[config.mk]
export PLATFORM = asap7
export DESIGN_NAME = note_scroll_engine_flat
export DESIGN_NICKNAME = d
export VERILOG_FILES = /design/src/rtl/note_scroll_if.sv /design/src/rtl/note_scroll_engine.sv /design/src/flat_wrapper.sv
export SDC_FILE = /design/constraint.sdc
export NUM_CORES = 1
export LEC_CHECK = 0
export ABC_AREA = 1
export ABC_CLOCK_PERIOD_IN_PS = 470
export BUFFER_PORTS_ARGS = -buffer_cell BUFx2_ASAP7_75t_R
export CAP_MARGIN = 30
export CORE_MARGIN = 1
export CORE_UTILIZATION = 50
export CORNER = BC
export CTS_BUF_LIST = BUFx8_ASAP7_75t_R
export CTS_CLUSTER_DIAMETER = 8
export DETAILED_ROUTE_END_ITERATION = 8
export HOLD_SLACK_MARGIN = 3.0
export PLACE_DENSITY_LB_ADDON = 0.25
export SETUP_SLACK_MARGIN = 20.0
export SLEW_MARGIN = 20
export SYNTH_ARGS = -nofsm -noshare
export SYNTH_HDL_FRONTEND = slang
export SYNTH_SLANG_ARGS = --single-unit
[constraint.sdc]
# times in ps, capacitances in fF
create_clock -name clk -period 470 [get_ports clk]
set_input_delay 47 -clock clk [delete_from_list [all_inputs] [get_ports clk]]
set_output_delay 47 -clock clk [all_outputs]
set_load 2 [all_outputs]
[src/rtl/note_scroll_if.sv]
// Push handshake, read port and status bundle between the note scroller and
// its client (sequencer / sprite renderer).
interface note_scroll_if #(
  parameter int NOTE_W = 4,
  parameter int SLOT_W = 3,
  parameter int X_W    = 11,
  parameter int Y_W    = 10
);
  logic              in_valid;
  logic [NOTE_W-1:0] in_note;
  logic              in_ready;
  logic              frame_tick;
  logic              busy;
  logic [SLOT_W-1:0] rd_idx;
  logic              rd_valid;
  logic [X_W-1:0]    rd_x;
  logic [Y_W-1:0]    rd_y;
  logic              hit_valid;
  logic [NOTE_W-1:0] hit_note;
  logic              miss_pulse;
  logic              bad_note;
  logic              overrun;

  modport master (
    output in_valid, in_note, frame_tick, rd_idx,
    input  in_ready, busy, rd_valid, rd_x, rd_y,
           hit_valid, hit_note, miss_pulse, bad_note, overrun
  );

  modport slave (
    input  in_valid, in_note, frame_tick, rd_idx,
    output in_ready, busy, rd_valid, rd_x, rd_y,
           hit_valid, hit_note, miss_pulse, bad_note, overrun
  );
endinterface

[src/rtl/note_scroll_engine.sv]
// Per-frame note scroller: holds falling notes, shifts them left once per
// frame_tick in a slot-by-slot scan, retires notes leaving the screen and
// reports the leftmost note inside the hit window.
module note_scroll_engine #(
  parameter int NUM_SLOTS   = 8,
  parameter int NOTE_W      = 4,
  parameter int NUM_LANES   = 8,
  parameter int X_W         = 11,
  parameter int Y_W         = 10,
  parameter int X_START     = 1023,
  parameter int SCROLL_STEP = 2,
  parameter int Y_TOP       = 40,
  parameter int Y_STEP      = 24,
  parameter int HIT_LO      = 90,
  parameter int HIT_HI      = 120
) (
  input  logic          clk,
  input  logic          reset,
  note_scroll_if.slave  bus
);
  localparam int SLOT_W = (NUM_SLOTS > 1) ? $clog2(NUM_SLOTS) : 1;

  localparam logic [1:0] ST_IDLE = 2'd0;
  localparam logic [1:0] ST_SCAN = 2'd1;
  localparam logic [1:0] ST_DONE = 2'd2;

  localparam logic [X_W-1:0]    X_START_V = X_W'(X_START);
  localparam logic [X_W-1:0]    STEP_V    = X_W'(SCROLL_STEP);
  localparam logic [X_W-1:0]    HIT_LO_V  = X_W'(HIT_LO);
  localparam logic [X_W-1:0]    HIT_HI_V  = X_W'(HIT_HI);
  localparam logic [SLOT_W-1:0] LAST_SLOT = SLOT_W'(NUM_SLOTS - 1);

  logic [1:0]           r_state;
  logic [SLOT_W-1:0]    r_scan_idx;
  logic                 r_busy;
  logic [NUM_SLOTS-1:0] r_occ;
  logic [X_W-1:0]       r_x    [NUM_SLOTS];
  logic [NOTE_W-1:0]    r_note [NUM_SLOTS];
  logic [Y_W-1:0]       r_y    [NUM_SLOTS];
  logic                 r_best_found;
  logic [X_W-1:0]       r_best_x;
  logic [NOTE_W-1:0]    r_best_note;
  logic                 r_hit_valid;
  logic [NOTE_W-1:0]    r_hit_note;
  logic                 r_miss;
  logic                 r_bad;
  logic                 r_overrun;
  logic                 r_rd_valid;
  logic [X_W-1:0]       r_rd_x;
  logic [Y_W-1:0]       r_rd_y;

  logic [SLOT_W-1:0] w_free_idx;
  logic              w_any_free;
  logic              w_in_ready;
  logic              w_push;
  logic              w_note_ok;
  logic [Y_W-1:0]    w_push_y;
  logic              w_scanning;
  logic              w_cur_occ;
  logic [X_W-1:0]    w_cur_x;
  logic              w_retire;
  logic [X_W-1:0]    w_new_x;
  logic              w_in_win;
  logic              w_take;
  logic              w_rd_ok;

  // Lowest free slot; walking downward lets the lowest index win.
  always_comb begin
    w_free_idx = '0;
    for (int i = NUM_SLOTS - 1; i >= 0; i--) begin
      w_free_idx = r_occ[i] ? w_free_idx : SLOT_W'(i);
    end
  end

  assign w_any_free = ~(&r_occ);
  assign w_in_ready = (r_state == ST_IDLE) && !bus.frame_tick && w_any_free;
  assign w_push     = bus.in_valid && w_in_ready;
  assign w_note_ok  = (32'(bus.in_note) < NUM_LANES);
  assign w_push_y   = Y_W'(Y_TOP) + (Y_W'(bus.in_note) * Y_W'(Y_STEP));

  // Slot currently visited by the scan and its post-scroll position.
  assign w_scanning = (r_state == ST_SCAN);
  assign w_cur_occ  = r_occ[r_scan_idx];
  assign w_cur_x    = r_x[r_scan_idx];
  assign w_retire   = w_cur_occ && (w_cur_x < STEP_V);
  assign w_new_x    = w_cur_x - STEP_V;
  assign w_in_win   = w_cur_occ && !w_retire && (w_new_x >= HIT_LO_V) && (w_new_x <= HIT_HI_V);
  // Strict less-than: slots are visited in ascending order, so ties keep the lower index.
  assign w_take     = w_scanning && w_in_win && (!r_best_found || (w_new_x < r_best_x));
  assign w_rd_ok    = (32'(bus.rd_idx) < NUM_SLOTS);

  // Frame FSM: IDLE -> SCAN (one slot per cycle) -> DONE -> IDLE, plus hit tracking.
  always_ff @(posedge clk) begin
    if (reset) begin
      r_state      <= ST_IDLE;
      r_scan_idx   <= '0;
      r_busy       <= 1'b0;
      r_best_found <= 1'b0;
      r_best_x     <= '0;
      r_best_note  <= '0;
      r_hit_valid  <= 1'b0;
      r_hit_note   <= '0;
    end else begin
      case (r_state)
        ST_IDLE: begin
          if (bus.frame_tick) begin
            r_state      <= ST_SCAN;
            r_busy       <= 1'b1;
            r_scan_idx   <= '0;
            r_best_found <= 1'b0;
            r_best_x     <= '0;
            r_best_note  <= '0;
          end
        end
        ST_SCAN: begin
          if (w_take) begin
            r_best_found <= 1'b1;
            r_best_x     <= w_new_x;
            r_best_note  <= r_note[r_scan_idx];
          end
          if (r_scan_idx == LAST_SLOT) begin
            r_state <= ST_DONE;
          end else begin
            r_scan_idx <= r_scan_idx + SLOT_W'(1);
          end
        end
        ST_DONE: begin
          r_hit_valid <= r_best_found;
          r_hit_note  <= r_best_found ? r_best_note : '0;
          r_state     <= ST_IDLE;
          r_busy      <= 1'b0;
        end
        default: begin
          r_state <= ST_IDLE;
          r_busy  <= 1'b0;
        end
      endcase
    end
  end

  // Slot storage: pushes fill the lowest free slot, the scan scrolls or retires.
  always_ff @(posedge clk) begin
    if (reset) begin
      r_occ <= '0;
      for (int i = 0; i < NUM_SLOTS; i++) begin
        r_x[i]    <= '0;
        r_note[i] <= '0;
        r_y[i]    <= '0;
      end
    end else if (w_push && w_note_ok) begin
      r_occ[w_free_idx]  <= 1'b1;
      r_x[w_free_idx]    <= X_START_V;
      r_note[w_free_idx] <= bus.in_note;
      r_y[w_free_idx]    <= w_push_y;
    end else if (w_scanning && w_cur_occ) begin
      if (w_retire) begin
        r_occ[r_scan_idx] <= 1'b0;
        r_x[r_scan_idx]   <= '0;
      end else begin
        r_x[r_scan_idx] <= w_new_x;
      end
    end
  end

  // Event pulses and the sticky overrun flag.
  always_ff @(posedge clk) begin
    if (reset) begin
      r_miss    <= 1'b0;
      r_bad     <= 1'b0;
      r_overrun <= 1'b0;
    end else begin
      r_miss    <= w_scanning && w_retire;
      r_bad     <= w_push && !w_note_ok;
      r_overrun <= r_overrun || (bus.frame_tick && (r_state != ST_IDLE));
    end
  end

  // Registered read port; empty or out-of-range slots read back as zero.
  always_ff @(posedge clk) begin
    if (reset) begin
      r_rd_valid <= 1'b0;
      r_rd_x     <= '0;
      r_rd_y     <= '0;
    end else if (w_rd_ok && r_occ[bus.rd_idx]) begin
      r_rd_valid <= 1'b1;
      r_rd_x     <= r_x[bus.rd_idx];
      r_rd_y     <= r_y[bus.rd_idx];
    end else begin
      r_rd_valid <= 1'b0;
      r_rd_x     <= '0;
      r_rd_y     <= '0;
    end
  end

  assign bus.in_ready   = w_in_ready;
  assign bus.busy       = r_busy;
  assign bus.rd_valid   = r_rd_valid;
  assign bus.rd_x       = r_rd_x;
  assign bus.rd_y       = r_rd_y;
  assign bus.hit_valid  = r_hit_valid;
  assign bus.hit_note   = r_hit_note;
  assign bus.miss_pulse = r_miss;
  assign bus.bad_note   = r_bad;
  assign bus.overrun    = r_overrun;
endmodule

[src/flat_wrapper.sv]
// flat-port wrapper written by rule: the top's interface ports become plain ports
module note_scroll_engine_flat 
#(
  parameter int NUM_SLOTS   = 8,
  parameter int NOTE_W      = 4,
  parameter int NUM_LANES   = 8,
  parameter int X_W         = 11,
  parameter int Y_W         = 10,
  parameter int X_START     = 1023,
  parameter int SCROLL_STEP = 2,
  parameter int Y_TOP       = 40,
  parameter int Y_STEP      = 24,
  parameter int HIT_LO      = 90,
  parameter int HIT_HI      = 120
)
  (clk, reset, bus_in_valid, bus_in_note, bus_frame_tick, bus_rd_idx, bus_in_ready, bus_busy, bus_rd_valid, bus_rd_x, bus_rd_y, bus_hit_valid, bus_hit_note, bus_miss_pulse, bus_bad_note, bus_overrun);
  note_scroll_if #(.NOTE_W(NOTE_W), .X_W(X_W), .Y_W(Y_W)) bus_i ();
  input  logic clk;
  input  logic reset;
  input wire logic [$bits(bus_i.in_valid)-1:0] bus_in_valid;
  input wire logic [$bits(bus_i.in_note)-1:0] bus_in_note;
  input wire logic [$bits(bus_i.frame_tick)-1:0] bus_frame_tick;
  input wire logic [$bits(bus_i.rd_idx)-1:0] bus_rd_idx;
  output wire logic [$bits(bus_i.in_ready)-1:0] bus_in_ready;
  output wire logic [$bits(bus_i.busy)-1:0] bus_busy;
  output wire logic [$bits(bus_i.rd_valid)-1:0] bus_rd_valid;
  output wire logic [$bits(bus_i.rd_x)-1:0] bus_rd_x;
  output wire logic [$bits(bus_i.rd_y)-1:0] bus_rd_y;
  output wire logic [$bits(bus_i.hit_valid)-1:0] bus_hit_valid;
  output wire logic [$bits(bus_i.hit_note)-1:0] bus_hit_note;
  output wire logic [$bits(bus_i.miss_pulse)-1:0] bus_miss_pulse;
  output wire logic [$bits(bus_i.bad_note)-1:0] bus_bad_note;
  output wire logic [$bits(bus_i.overrun)-1:0] bus_overrun;
  assign bus_i.in_valid = bus_in_valid;
  assign bus_i.in_note = bus_in_note;
  assign bus_i.frame_tick = bus_frame_tick;
  assign bus_i.rd_idx = bus_rd_idx;
  assign bus_in_ready = bus_i.in_ready;
  assign bus_busy = bus_i.busy;
  assign bus_rd_valid = bus_i.rd_valid;
  assign bus_rd_x = bus_i.rd_x;
  assign bus_rd_y = bus_i.rd_y;
  assign bus_hit_valid = bus_i.hit_valid;
  assign bus_hit_note = bus_i.hit_note;
  assign bus_miss_pulse = bus_i.miss_pulse;
  assign bus_bad_note = bus_i.bad_note;
  assign bus_overrun = bus_i.overrun;
  note_scroll_engine #(.NUM_SLOTS(NUM_SLOTS), .NOTE_W(NOTE_W), .NUM_LANES(NUM_LANES), .X_W(X_W), .Y_W(Y_W), .X_START(X_START), .SCROLL_STEP(SCROLL_STEP), .Y_TOP(Y_TOP), .Y_STEP(Y_STEP), .HIT_LO(HIT_LO), .HIT_HI(HIT_HI)) u_core (.clk(clk), .reset(reset), .bus(bus_i));
endmodule
==> impl_metrics.json, run 1 <==
{
  "status": "completed",
  "slowest_delay_ps": 63,
  "coreArea_sq_um": 348,
  "finalMaxSlewViolations": 0,
  "seq_area_frac_synth_pct": 36.3,
  "yosys.area.top_type": "DFFHQNx1",
  "htree_levels": 1,
  "timing.rr.end": "u_core.r_best_found$_SDFFE_PP0P_",
  "max_freq_mhz": 2310,
  "setup_violations": 0,
  "synth-seq-cells": 219,
  "clockRootBuffer": "BUFx8",
  "required_ps": 523,
  "worst_r2r_path_depth": 17,
  "die_y_microns": 20.8,
  "gp_congestion": 0.598,
  "first_iter_violations": 214,
  "antenna_cells": 0,
  "grt_setup_unrepaired": "false",
  "avgSynthCellArea_sq_um": 0.123,
  "numClockSinks": 219,
  "hp-start": "bus_in_note[2]",
  "min_to": "u_core.r_note[5][2]$_SDFFCE_PN0P_",
  "die_area_sq_um": 431,
  "crit_chain": "INVx3 -> NOR2x1 -> OAI21x1 -> AOI21x1 -> NOR2x1 -> NAND2x2 -> NOR3x1 -> XOR2x2 -> NOR2x1 -> AOI21x1 -> NAND2x1 -> NOR3x1 -> OAI21x1 -> AOI21x1 -> BUFx3 -> NAND2x1 -> AOI21x1",
  "postCtsSetupRepairBufs": 0,
  "drt_first_pass_iters": 4,
  "arrival_ps": 485,
  "cap_violations": 0,
  "rows": 69,
  "path_class": "flip-flop to flip-flop",
  "p_leak_nw": 111,
  "num_vias": 12500,
  "cts_buffer_depth": 3,
  "grt_overflow": 0,
  "cts_buffers": 27,
  "critPathCaptureType": "flip-flop",
  "crit_slowest_cell": "DFFHQNx2",
  "synth_cell_types": 40,
  "wl_per_cell_microns": 2.50,
  "first_global_vias": 11000,
  "syn2layout_area_growth_pct": 4.62,
  "port-buffer-count": 38,
  "fp.dieW_microns": 20.8,
  "fill_cells": 1823,
  "cts_resized": 0,
  "synth_warnings": 1,
  "num_io_pins": 43,
  "power_density_mw_per_mm2": 8650,
  "grt_max_degree": 45,
  "cts_hold_buf": 5,
  "initial_core_util_pct": 50.5,
  "finalHoldViolations": 0,
  "crit_path_start_kind": "flip-flop",
  "min_period_ps": 432,
  "synth_cells": 1428,
  "grt_pass1_wl_microns": 6000,
  "path_common_cell": "AOI21x1",
  "hpwl_microns": 2680,
  "netlist.area_leader.share_pct": 36.3,
  "holdWs_ps": 7.53,
  "layout-drive-gt1-share_pct": 15.6,
  "grt.total_usage_pct": 11.0,
  "final.setup.tns_ps": 0,
  "nets": 1448,
  "drcViolationCount": 0,
  "ant_nets": 0,
  "critPathMaxFanout": 35,
  "reg2reg_slack_ps": 38,
  "netlist_area_sq_um": 176,
  "avgViaCountPerCell": 7.83,
  "peakVddDrop_uv": 2390,
  "fin_worst_skew_ps": 4.96,
  "insertion_delay_ps": 66,
  "path_clk_slew_ps": 12,
  "worstMarginPinSlew_ps": 162,
  "tritoncts": "built",
  "min_path_type": "input port to flip-flop",
  "synth_area_leaders": "DFFHQNx1 36%, AO21x1 12%, NOR2x1 7.2%",
  "hold_depth": 2,
  "totalWireLength_microns": 3980,
  "relSlewSlack_pct": 49.5,
  "finalCritPeriodShare_pct": 92.0
}
==> per-stage QoR <==
step	utilization [%]	worst slack, ps	area (sq um)	power, mW	cells
4_1_cts	52.9	47.0	184	1.60	1594
2_1_floorplan	-	116	176	1.01	1431
3_3_place_gp	50.9	50.6	177	1.04	1539
5_1_grt	52.9	24.0	184	1.63	1594
3_5_place_dp	51.0	41.3	177	1.04	1540
6_report	52.9	37.8	184	1.59	1594
==> per-layer routing <==
layer	wire, microns	global-route usage, %	vias to the layer above
M1	-	-	4805
M2	1520	25.8	6827
M3	2020	23.6	751
M4	357	1.59	95
M5	88	2.07	0
M6	0	0	0
M7	0	0	-
==> state kept, by name, summed over array words and instances, names as in the netlist, 2 cells and up, named ones only <==
signal	cells
u_core.r_best_note	4
u_core.bus.rd_x	11
u_core.bus.rd_y	6
u_core.r_best_x	11
u_core.r_scan_idx	3
u_core.r_state	2
u_core.r_occ	8
u_core.r_x	88
u_core.r_y	40
u_core.r_note	32
u_core.bus.hit_note	4
==> worst max path at each step <==
stage | slack [ps] | to | depth (start not counted)
floorplan | 116 | u_core.r_best_note[0]$_SDFFE_PP0P_ | 19
global placement | 51 | u_core.r_best_x[10]$_SDFFE_PP0P_ | 16
detailed placement | 41 | u_core.r_best_note[1]$_SDFFE_PP0P_ | 18
CTS | 47 | u_core.r_best_found$_SDFFE_PP0P_ | 17
global route | 24 | u_core.r_best_found$_SDFFE_PP0P_ | 17
finish | 38 | u_core.r_best_found$_SDFFE_PP0P_ | 17
==> report_power, final <==
group	internal (mW)	switching, mW	total [mW]
Combinational	0.103	0.194	0.297
Clock	0.301	0.269	0.570
Sequential	0.718	0.00787	0.726
==> critical path: cells and delay by family (launching register included) <==
family,cells,cell delay [ps]
AOI/OAI and AO/OA,6,88
DFF,1,63
and+or+nand+nor,8,129
buffers and inverters,2,75
xor gates and xnor gates,1,33
==> cell usage in the layout (no fill, tap or decap), types with 2 or more instances in the layout <==
master,count
INVx3,2
NAND2x2,7
AO32x1,25
NAND3x1,7
INVx6,2
DFFHQNx2,2
OR4x1,4
AO21x1,235
TIELOx1,4
DFFHQNx1,217
AO22x1,29
NAND2x1,75
OA211x2,6
INVx4,3
OA21x2,39
OAI22x1,77
AND3x1,17
BUFx3,22
AOI21x1,101
NOR3x1,6
BUFx2,43
INVx1,217
AND2x2,46
XOR2x2,6
AND3x4,2
NOR2x2,6
BUFx6f,3
NOR2x1,145
AOI211x1,4
BUFx8,30
OAI21x1,60
NAND3x2,2
INVx2,4
==> layout make-up <==
class	instances	area, sq um	share of cell area [%]
clock buffers	30	5.25	2.85
tie cells	4	0.175	0.0950
flip-flops and latches	219	63.9	34.7
inverters	209	9.24	5.02
clock inverters	19	1.12	0.610
well taps	138	4.02	2.19
multi-input cells	907	94.9	51.5
repair buffers	68	5.50	2.99
==> kinds of logic after synthesis <==
group,Yosys count,synth area share (%)
AOI/OAI and AO/OA,579,35.9
DFF,219,36.3
and+or+nand+nor,320,17.3
adders and majority gates,1,0.116
xor gates and xnor gates,7,0.638
other,1,0.0249
buffers and inverters,301,9.75
==> Yosys cell counts <==
| master | count |
|---|---|
| AO21x1 | 235 |
| DFFHQNx1 | 219 |
| INVx1 | 205 |
| NOR2x1 | 145 |
| AOI21x1 | 101 |
| OAI22x1 | 77 |
| BUFx2 | 75 |
| NAND2x1 | 75 |
| OAI21x1 | 60 |
| AND2x2 | 46 |
| OA21x2 | 39 |
| AO22x1 | 29 |
| AO32x1 | 25 |
| AND3x1 | 17 |
| NAND2x2 | 7 |
| NAND3x1 | 7 |
| BUFx6f | 6 |
| NOR2x2 | 6 |
| NOR3x1 | 6 |
| OA211x2 | 6 |
| XOR2x2 | 6 |
| BUFx3 | 5 |
| AOI211x1 | 4 |
| OR4x1 | 4 |
| BUFx12f | 3 |
| BUFx4f | 3 |
| AND3x4 | 2 |
| INVx2 | 2 |
| NAND3x2 | 2 |
| AND4x1 | 1 |
| AND5x1 | 1 |
| AO21x2 | 1 |
| AO221x1 | 1 |
| AOI221x1 | 1 |
| FAx1 | 1 |
| INVx3 | 1 |
| INVx4 | 1 |
| OR3x1 | 1 |
| TIELOx1 | 1 |
| XNOR2x2 | 1 |
Note: power is estimated with default switching activity, not from simulation.
==> run 2: changes to the inputs <==
Settings changed: CORE_UTILIZATION 50 to 23.
==> run 2 against run 1 <==
  * Flip-flop and latch count stayed put
  * Design area is 1.8% higher
  * Power is 0.96% higher
==> impl_metrics.json, run 2 (synthesized netlist as in run 1, its figures left out) <==
{
  "holdWs_ps": 7.85,
  "layout_commonest_cell": "AO21x1",
  "finalHoldViolations": 0,
  "avgViaCountPerCell": 7.33,
  "drcViolationCount": 0,
  "die_area_sq_um": 880,
  "initial_core_util_pct": 23.2,
  "first_iter_violations": 185,
  "worst_r2r_path_depth": 17,
  "tritoncts": "built",
  "max_freq_mhz": 2360,
  "power_density_mw_per_mm2": 8580,
  "status": "completed",
  "layout-drive-gt1-share_pct": 15.4,
  "grt_max_degree": 50,
  "final.setup.tns_ps": 0,
  "insertion_delay_ps": 65,
  "p_leak_nw": 111,
  "nets": 1445,
  "place_ws_ps": 57.3,
  "coreArea_sq_um": 760,
  "fin_worst_skew_ps": 4.36,
  "htree_levels": 1,
  "wl_per_cell_microns": 2.80,
  "crit_slowest_cell": "DFFHQNx2",
  "hold_depth": 2,
  "worst_slack_ps": 45.5,
  "clockRootBuffer": "BUFx8",
  "cts_buffer_depth": 3,
  "relSlewSlack_pct": 53.0,
  "gp_congestion": 0.543,
  "fp.dieW_microns": 29.7,
  "final_area_sq_um": 187,
  "cts_buffers": 28,
  "arrival_ps": 475,
  "grt_setup_unrepaired": "false",
  "required_ps": 520,
  "dpl-instance-area_sq_um": 181,
  "numClockSinks": 219,
  "num_io_pins": 43,
  "total_power_mw": 1.61,
  "hpwl_microns": 3170,
  "setup_violations": 0,
  "cap_violations": 0,
  "reg_top3": "u_core.r_x (88), u_core.r_y (40), u_core.r_note (32)",
  "rows": 102,
  "critPathMaxFanout": 22,
  "hp-start": "bus_in_note[2]",
  "num_vias": 12500,
  "top_register": "u_core.r_x",
  "min_period_ps": 424,
  "slowest_delay_ps": 62,
  "grt.total_usage_pct": 6.34,
  "worstMarginPinSlew_ps": 150,
  "totalWireLength_microns": 4760,
  "finalMaxSlewViolations": 0,
  "peakVddDrop_uv": 2160,
  "postCtsSetupRepairBufs": 0,
  "min_path_type": "input port to flip-flop",
  "antenna_cells": 0,
  "grt_pass1_wl_microns": 6950,
  "grt_overflow": 0,
  "largest_register_ffs": 88,
  "syn2layout_area_growth_pct": 6.47,
  "critPathCaptureType": "flip-flop",
  "final_cell_mix": "235 x AO21x1, 217 x DFFHQNx1, 211 x INVx1, 145 x NOR2x1, 101 x AOI21x1",
  "first_global_vias": 11500,
  "path_class": "flip-flop to flip-flop",
  "port-buffer-count": 38,
  "drt_first_pass_iters": 4,
  "ant_nets": 0,
  "path_clk_slew_ps": 12,
  "crit_chain": "BUFx6f -> AOI21x1 -> OAI21x1 -> AOI21x1 -> NOR2x1 -> NAND2x2 -> NOR3x1 -> NAND3x2 -> NAND2x2 -> AOI21x1 -> OAI21x1 -> OAI21x1 -> OAI21x1 -> AOI21x1 -> BUFx3 -> NAND2x1 -> AOI21x1",
  "die_y_microns": 29.7,
  "finalCritPeriodShare_pct": 90.3,
  "crit_path_start_kind": "flip-flop",
  "path_common_cell": "AOI21x1"
}
## run 2: cell types whose count changed in the layout (fill, tap and decap cells not counted), sizes merged
cell  previous run  this run
BUF             98        96
INV            228       220
## run 2: layout make-up
| type | instances | area [sq um] |
|---|---|---|
| clock buffer | 32 | 5.60 |
| clock inverter | 11 | 0.627 |
| fill | 3351 | 573 |
| inverter | 209 | 9.26 |
| multi-input combinational | 907 | 94.9 |
| sequential | 219 | 63.9 |
| tap | 256 | 7.46 |
| tie | 4 | 0.175 |
| timing repair buffer | 64 | 5.44 |
## run 2: final timing paths
| path | end | slack [ps] |
|---|---|---|
| hold / removal | u_core.r_note[7][2]$_SDFFCE_PN0P_ | 8 |
| setup / recovery | u_core.r_best_found$_SDFFE_PP0P_ | 46 |
| setup reg to reg | u_core.r_best_found$_SDFFE_PP0P_ | 46 |
| hold reg to reg | u_core.r_note[3][0]$_SDFFCE_PN0P_ | 34 |
## run 2: where the power goes
group          total [mW]  switching [mW]  internal [mW]
combinational       0.302           0.199          0.104
clock               0.580           0.266          0.313
sequential          0.726         0.00748          0.718
## run 2: what timing repair did
action / 4_1_cts / 5_1_grt
endpoints found under the setup margin: 0 / 0
resized for setup: 0 / 0
endpoints found under the hold margin: 7 / 0
hold buffers: 5 / 0
## run 2: stage by stage
step                      instances  utilization [%]
after floorplan                1431                -
after global placement         1652             23.7
after detailed placement       1654             23.8
after CTS                      1702             24.7
after global routing           1702             24.7
final                          1702             24.7
## run 2: worst max-delay path, delay by kind of cell (launching register included)
family                 cells  cell delay [ps]
AOI/OAI and AO/OA          9              135
buffers and inverters      2               58
DFF                        1               62
and+or+nand+nor            6              127
## run 2: metal layers
layer  share of wire [%]  track usage [%]  up-vias  routed length (microns)
M7                     0                0        -                        0
M6                     0                0        0                        0
M5                   2.3             1.01        0                      108
M4                   5.9             1.21       73                      282
M3                    49             13.0      502                     2320
M2                    43             15.4     7112                     2050
M1                     -                -     4792                        -
==> run 3: changes to the inputs <==
Settings changed: ABC_CLOCK_PERIOD_IN_PS 470 to 515, CELL_PAD_IN_SITES_DETAIL_PLACEMENT from default to 1, CELL_PAD_IN_SITES_GLOBAL_PLACEMENT from default to 2.
Clock period 470 ps to 515 ps, I/O delays scaled along.
==> run 3 against run 2 <==
  * Cell count rose by 0.53%
  * Critical endpoint is now u_core.r_best_x[10]$_SDFFE_PP0P_
  * Largest cell class unchanged
  * Clock power rose by 6.4%
  * Register-to-register slack improved by 35 ps
  * Flip-flop and latch count did not move
==> impl_metrics.json, run 3 (synthesized netlist as in run 1, its figures left out) <==
{
  "min_period_ps": 434,
  "clockRootBuffer": "BUFx8",
  "placed_cells": 1652,
  "required_ps": 574,
  "grt.total_usage_pct": 6.91,
  "worst_slack_ps": 80.7,
  "largest_register_ffs": 88,
  "tritoncts": "built",
  "place_ws_ps": 82.8,
  "finalCritPeriodShare_pct": 84.3,
  "final.setup.tns_ps": 0,
  "final_cell_mix": "235 x AO21x1, 217 x DFFHQNx1, 211 x INVx1, 145 x NOR2x1, 101 x AOI21x1",
  "antenna_cells": 0,
  "slowest_delay_ps": 46,
  "die_area_sq_um": 880,
  "hpwl_microns": 3440,
  "num_vias": 12400,
  "grt_max_degree": 75,
  "fp.dieW_microns": 29.7,
  "worstMarginPinSlew_ps": 176,
  "final_cells": 1711,
  "drt_first_pass_iters": 4,
  "ant_nets": 0,
  "grt_setup_unrepaired": "false",
  "numClockSinks": 219,
  "layout_commonest_cell": "AO21x1",
  "htree_levels": 2,
  "wl_per_cell_microns": 2.98,
  "finalHoldViolations": 0,
  "gp_congestion": 0.553,
  "min_path_type": "input port to flip-flop",
  "top_register": "u_core.r_x",
  "crit_slowest_cell": "DFFHQNx2",
  "syn2layout_area_growth_pct": 7.15,
  "hold_depth": 2,
  "p_leak_nw": 112,
  "first_global_vias": 11800,
  "crit_chain": "INVx3 -> BUFx3 -> BUFx3 -> AO21x1 -> AO21x1 -> NAND2x1 -> AO21x1 -> INVx1 -> NAND2x2 -> AOI21x1 -> OAI21x1 -> NOR3x1 -> OAI21x1 -> AOI21x1 -> BUFx3 -> AND3x4",
  "num_io_pins": 43,
  "cts_resized": 0,
  "fill_cells": 3818,
  "first_iter_violations": 219,
  "critPathCaptureType": "flip-flop",
  "status": "completed",
  "drcViolationCount": 0,
  "relSlewSlack_pct": 44.9,
  "critPathMaxFanout": 28,
  "cts_buffer_depth": 3,
  "setup_violations": 0,
  "postCtsSetupRepairBufs": 0,
  "cts_hold_buf": 2,
  "grt_pass1_wl_microns": 7380,
  "cts_buffers": 34,
  "worst_r2r_path_depth": 16,
  "insertion_delay_ps": 65,
  "port-buffer-count": 38,
  "die_y_microns": 29.7,
  "final_area_sq_um": 189,
  "power_density_mw_per_mm2": 8260,
  "dpl-instance-area_sq_um": 180,
  "regArea_sq_um": 63.9,
  "cap_violations": 0,
  "path_clk_slew_ps": 11,
  "max_freq_mhz": 2300,
  "arrival_ps": 493,
  "total_power_mw": 1.56,
  "fin_worst_skew_ps": 5.02,
  "hp-start": "bus_in_note[0]",
  "multiInputGateArea_sq_um": 94.9,
  "avgViaCountPerCell": 7.27,
  "path_class": "flip-flop to flip-flop",
  "coreArea_sq_um": 760,
  "layout-drive-gt1-share_pct": 15.9,
  "nets": 1447,
  "peakVddDrop_uv": 1720,
  "reg_top3": "u_core.r_x (88), u_core.r_y (40), u_core.r_note (32)",
  "totalWireLength_microns": 5100,
  "rows": 102,
  "crit_path_start_kind": "flip-flop",
  "initial_core_util_pct": 23.2,
  "grt_overflow": 0,
  "finalMaxSlewViolations": 0
}
==> run 3: final cells by class <==
| cell class | instances | area share (%) |
|---|---|---|
| multi-input cells | 907 | 50.3 |
| flip-flops and latches | 219 | 33.9 |
| inverters | 209 | 4.91 |
| well taps | 256 | 3.96 |
| clock buffers | 38 | 3.53 |
| repair buffers | 60 | 2.69 |
| clock inverters | 18 | 0.603 |
| tie cells | 4 | 0.0928 |
==> run 3: worst paths after layout <==
kind / slack, ps / to
max: 81 / u_core.r_best_x[10]$_SDFFE_PP0P_
min: 9 / u_core.r_y[2][3]$_SDFFCE_PN0P_
max reg2reg: 81 / u_core.r_best_x[10]$_SDFFE_PP0P_
min reg2reg: 35 / u_core.r_y[3][6]$_SDFFCE_PN0P_
==> run 3: worst max-delay path: cells and delay by family, from the launching register on <==
| kind | cells | cell delay (ps) |
|---|---|---|
| AO/OA/AOI/OAI | 7 | 138 |
| buffers and inverters | 5 | 146 |
| AND/OR/NAND/NOR | 4 | 71 |
| flip-flops | 1 | 46 |
==> run 3: power by group <==
part           internal, mW  total [mW]  switching [mW]
Sequential            0.656       0.663         0.00682
Clock                 0.345       0.617           0.272
Combinational        0.0945       0.277           0.183
==> run 3: routing by layer <==
layer	share of wire (%)	wire length, microns	track usage, %	vias up
M4	3.9	198	1.30	84
M7	0	0	0	-
M3	49	2490	14.2	383
M6	0	0	0	0
M1	-	-	-	4803
M2	45	2310	16.7	7172
M5	1.8	91	1.18	0
==> run 3: through the flow <==
step	util, %	hold slack (ps)
3_3_place_gp	23.7	33.5
3_5_place_dp	23.7	34.5
5_1_grt	24.8	4.31
4_1_cts	24.8	4.01
2_1_floorplan	-	32.7
6_report	24.8	9.20
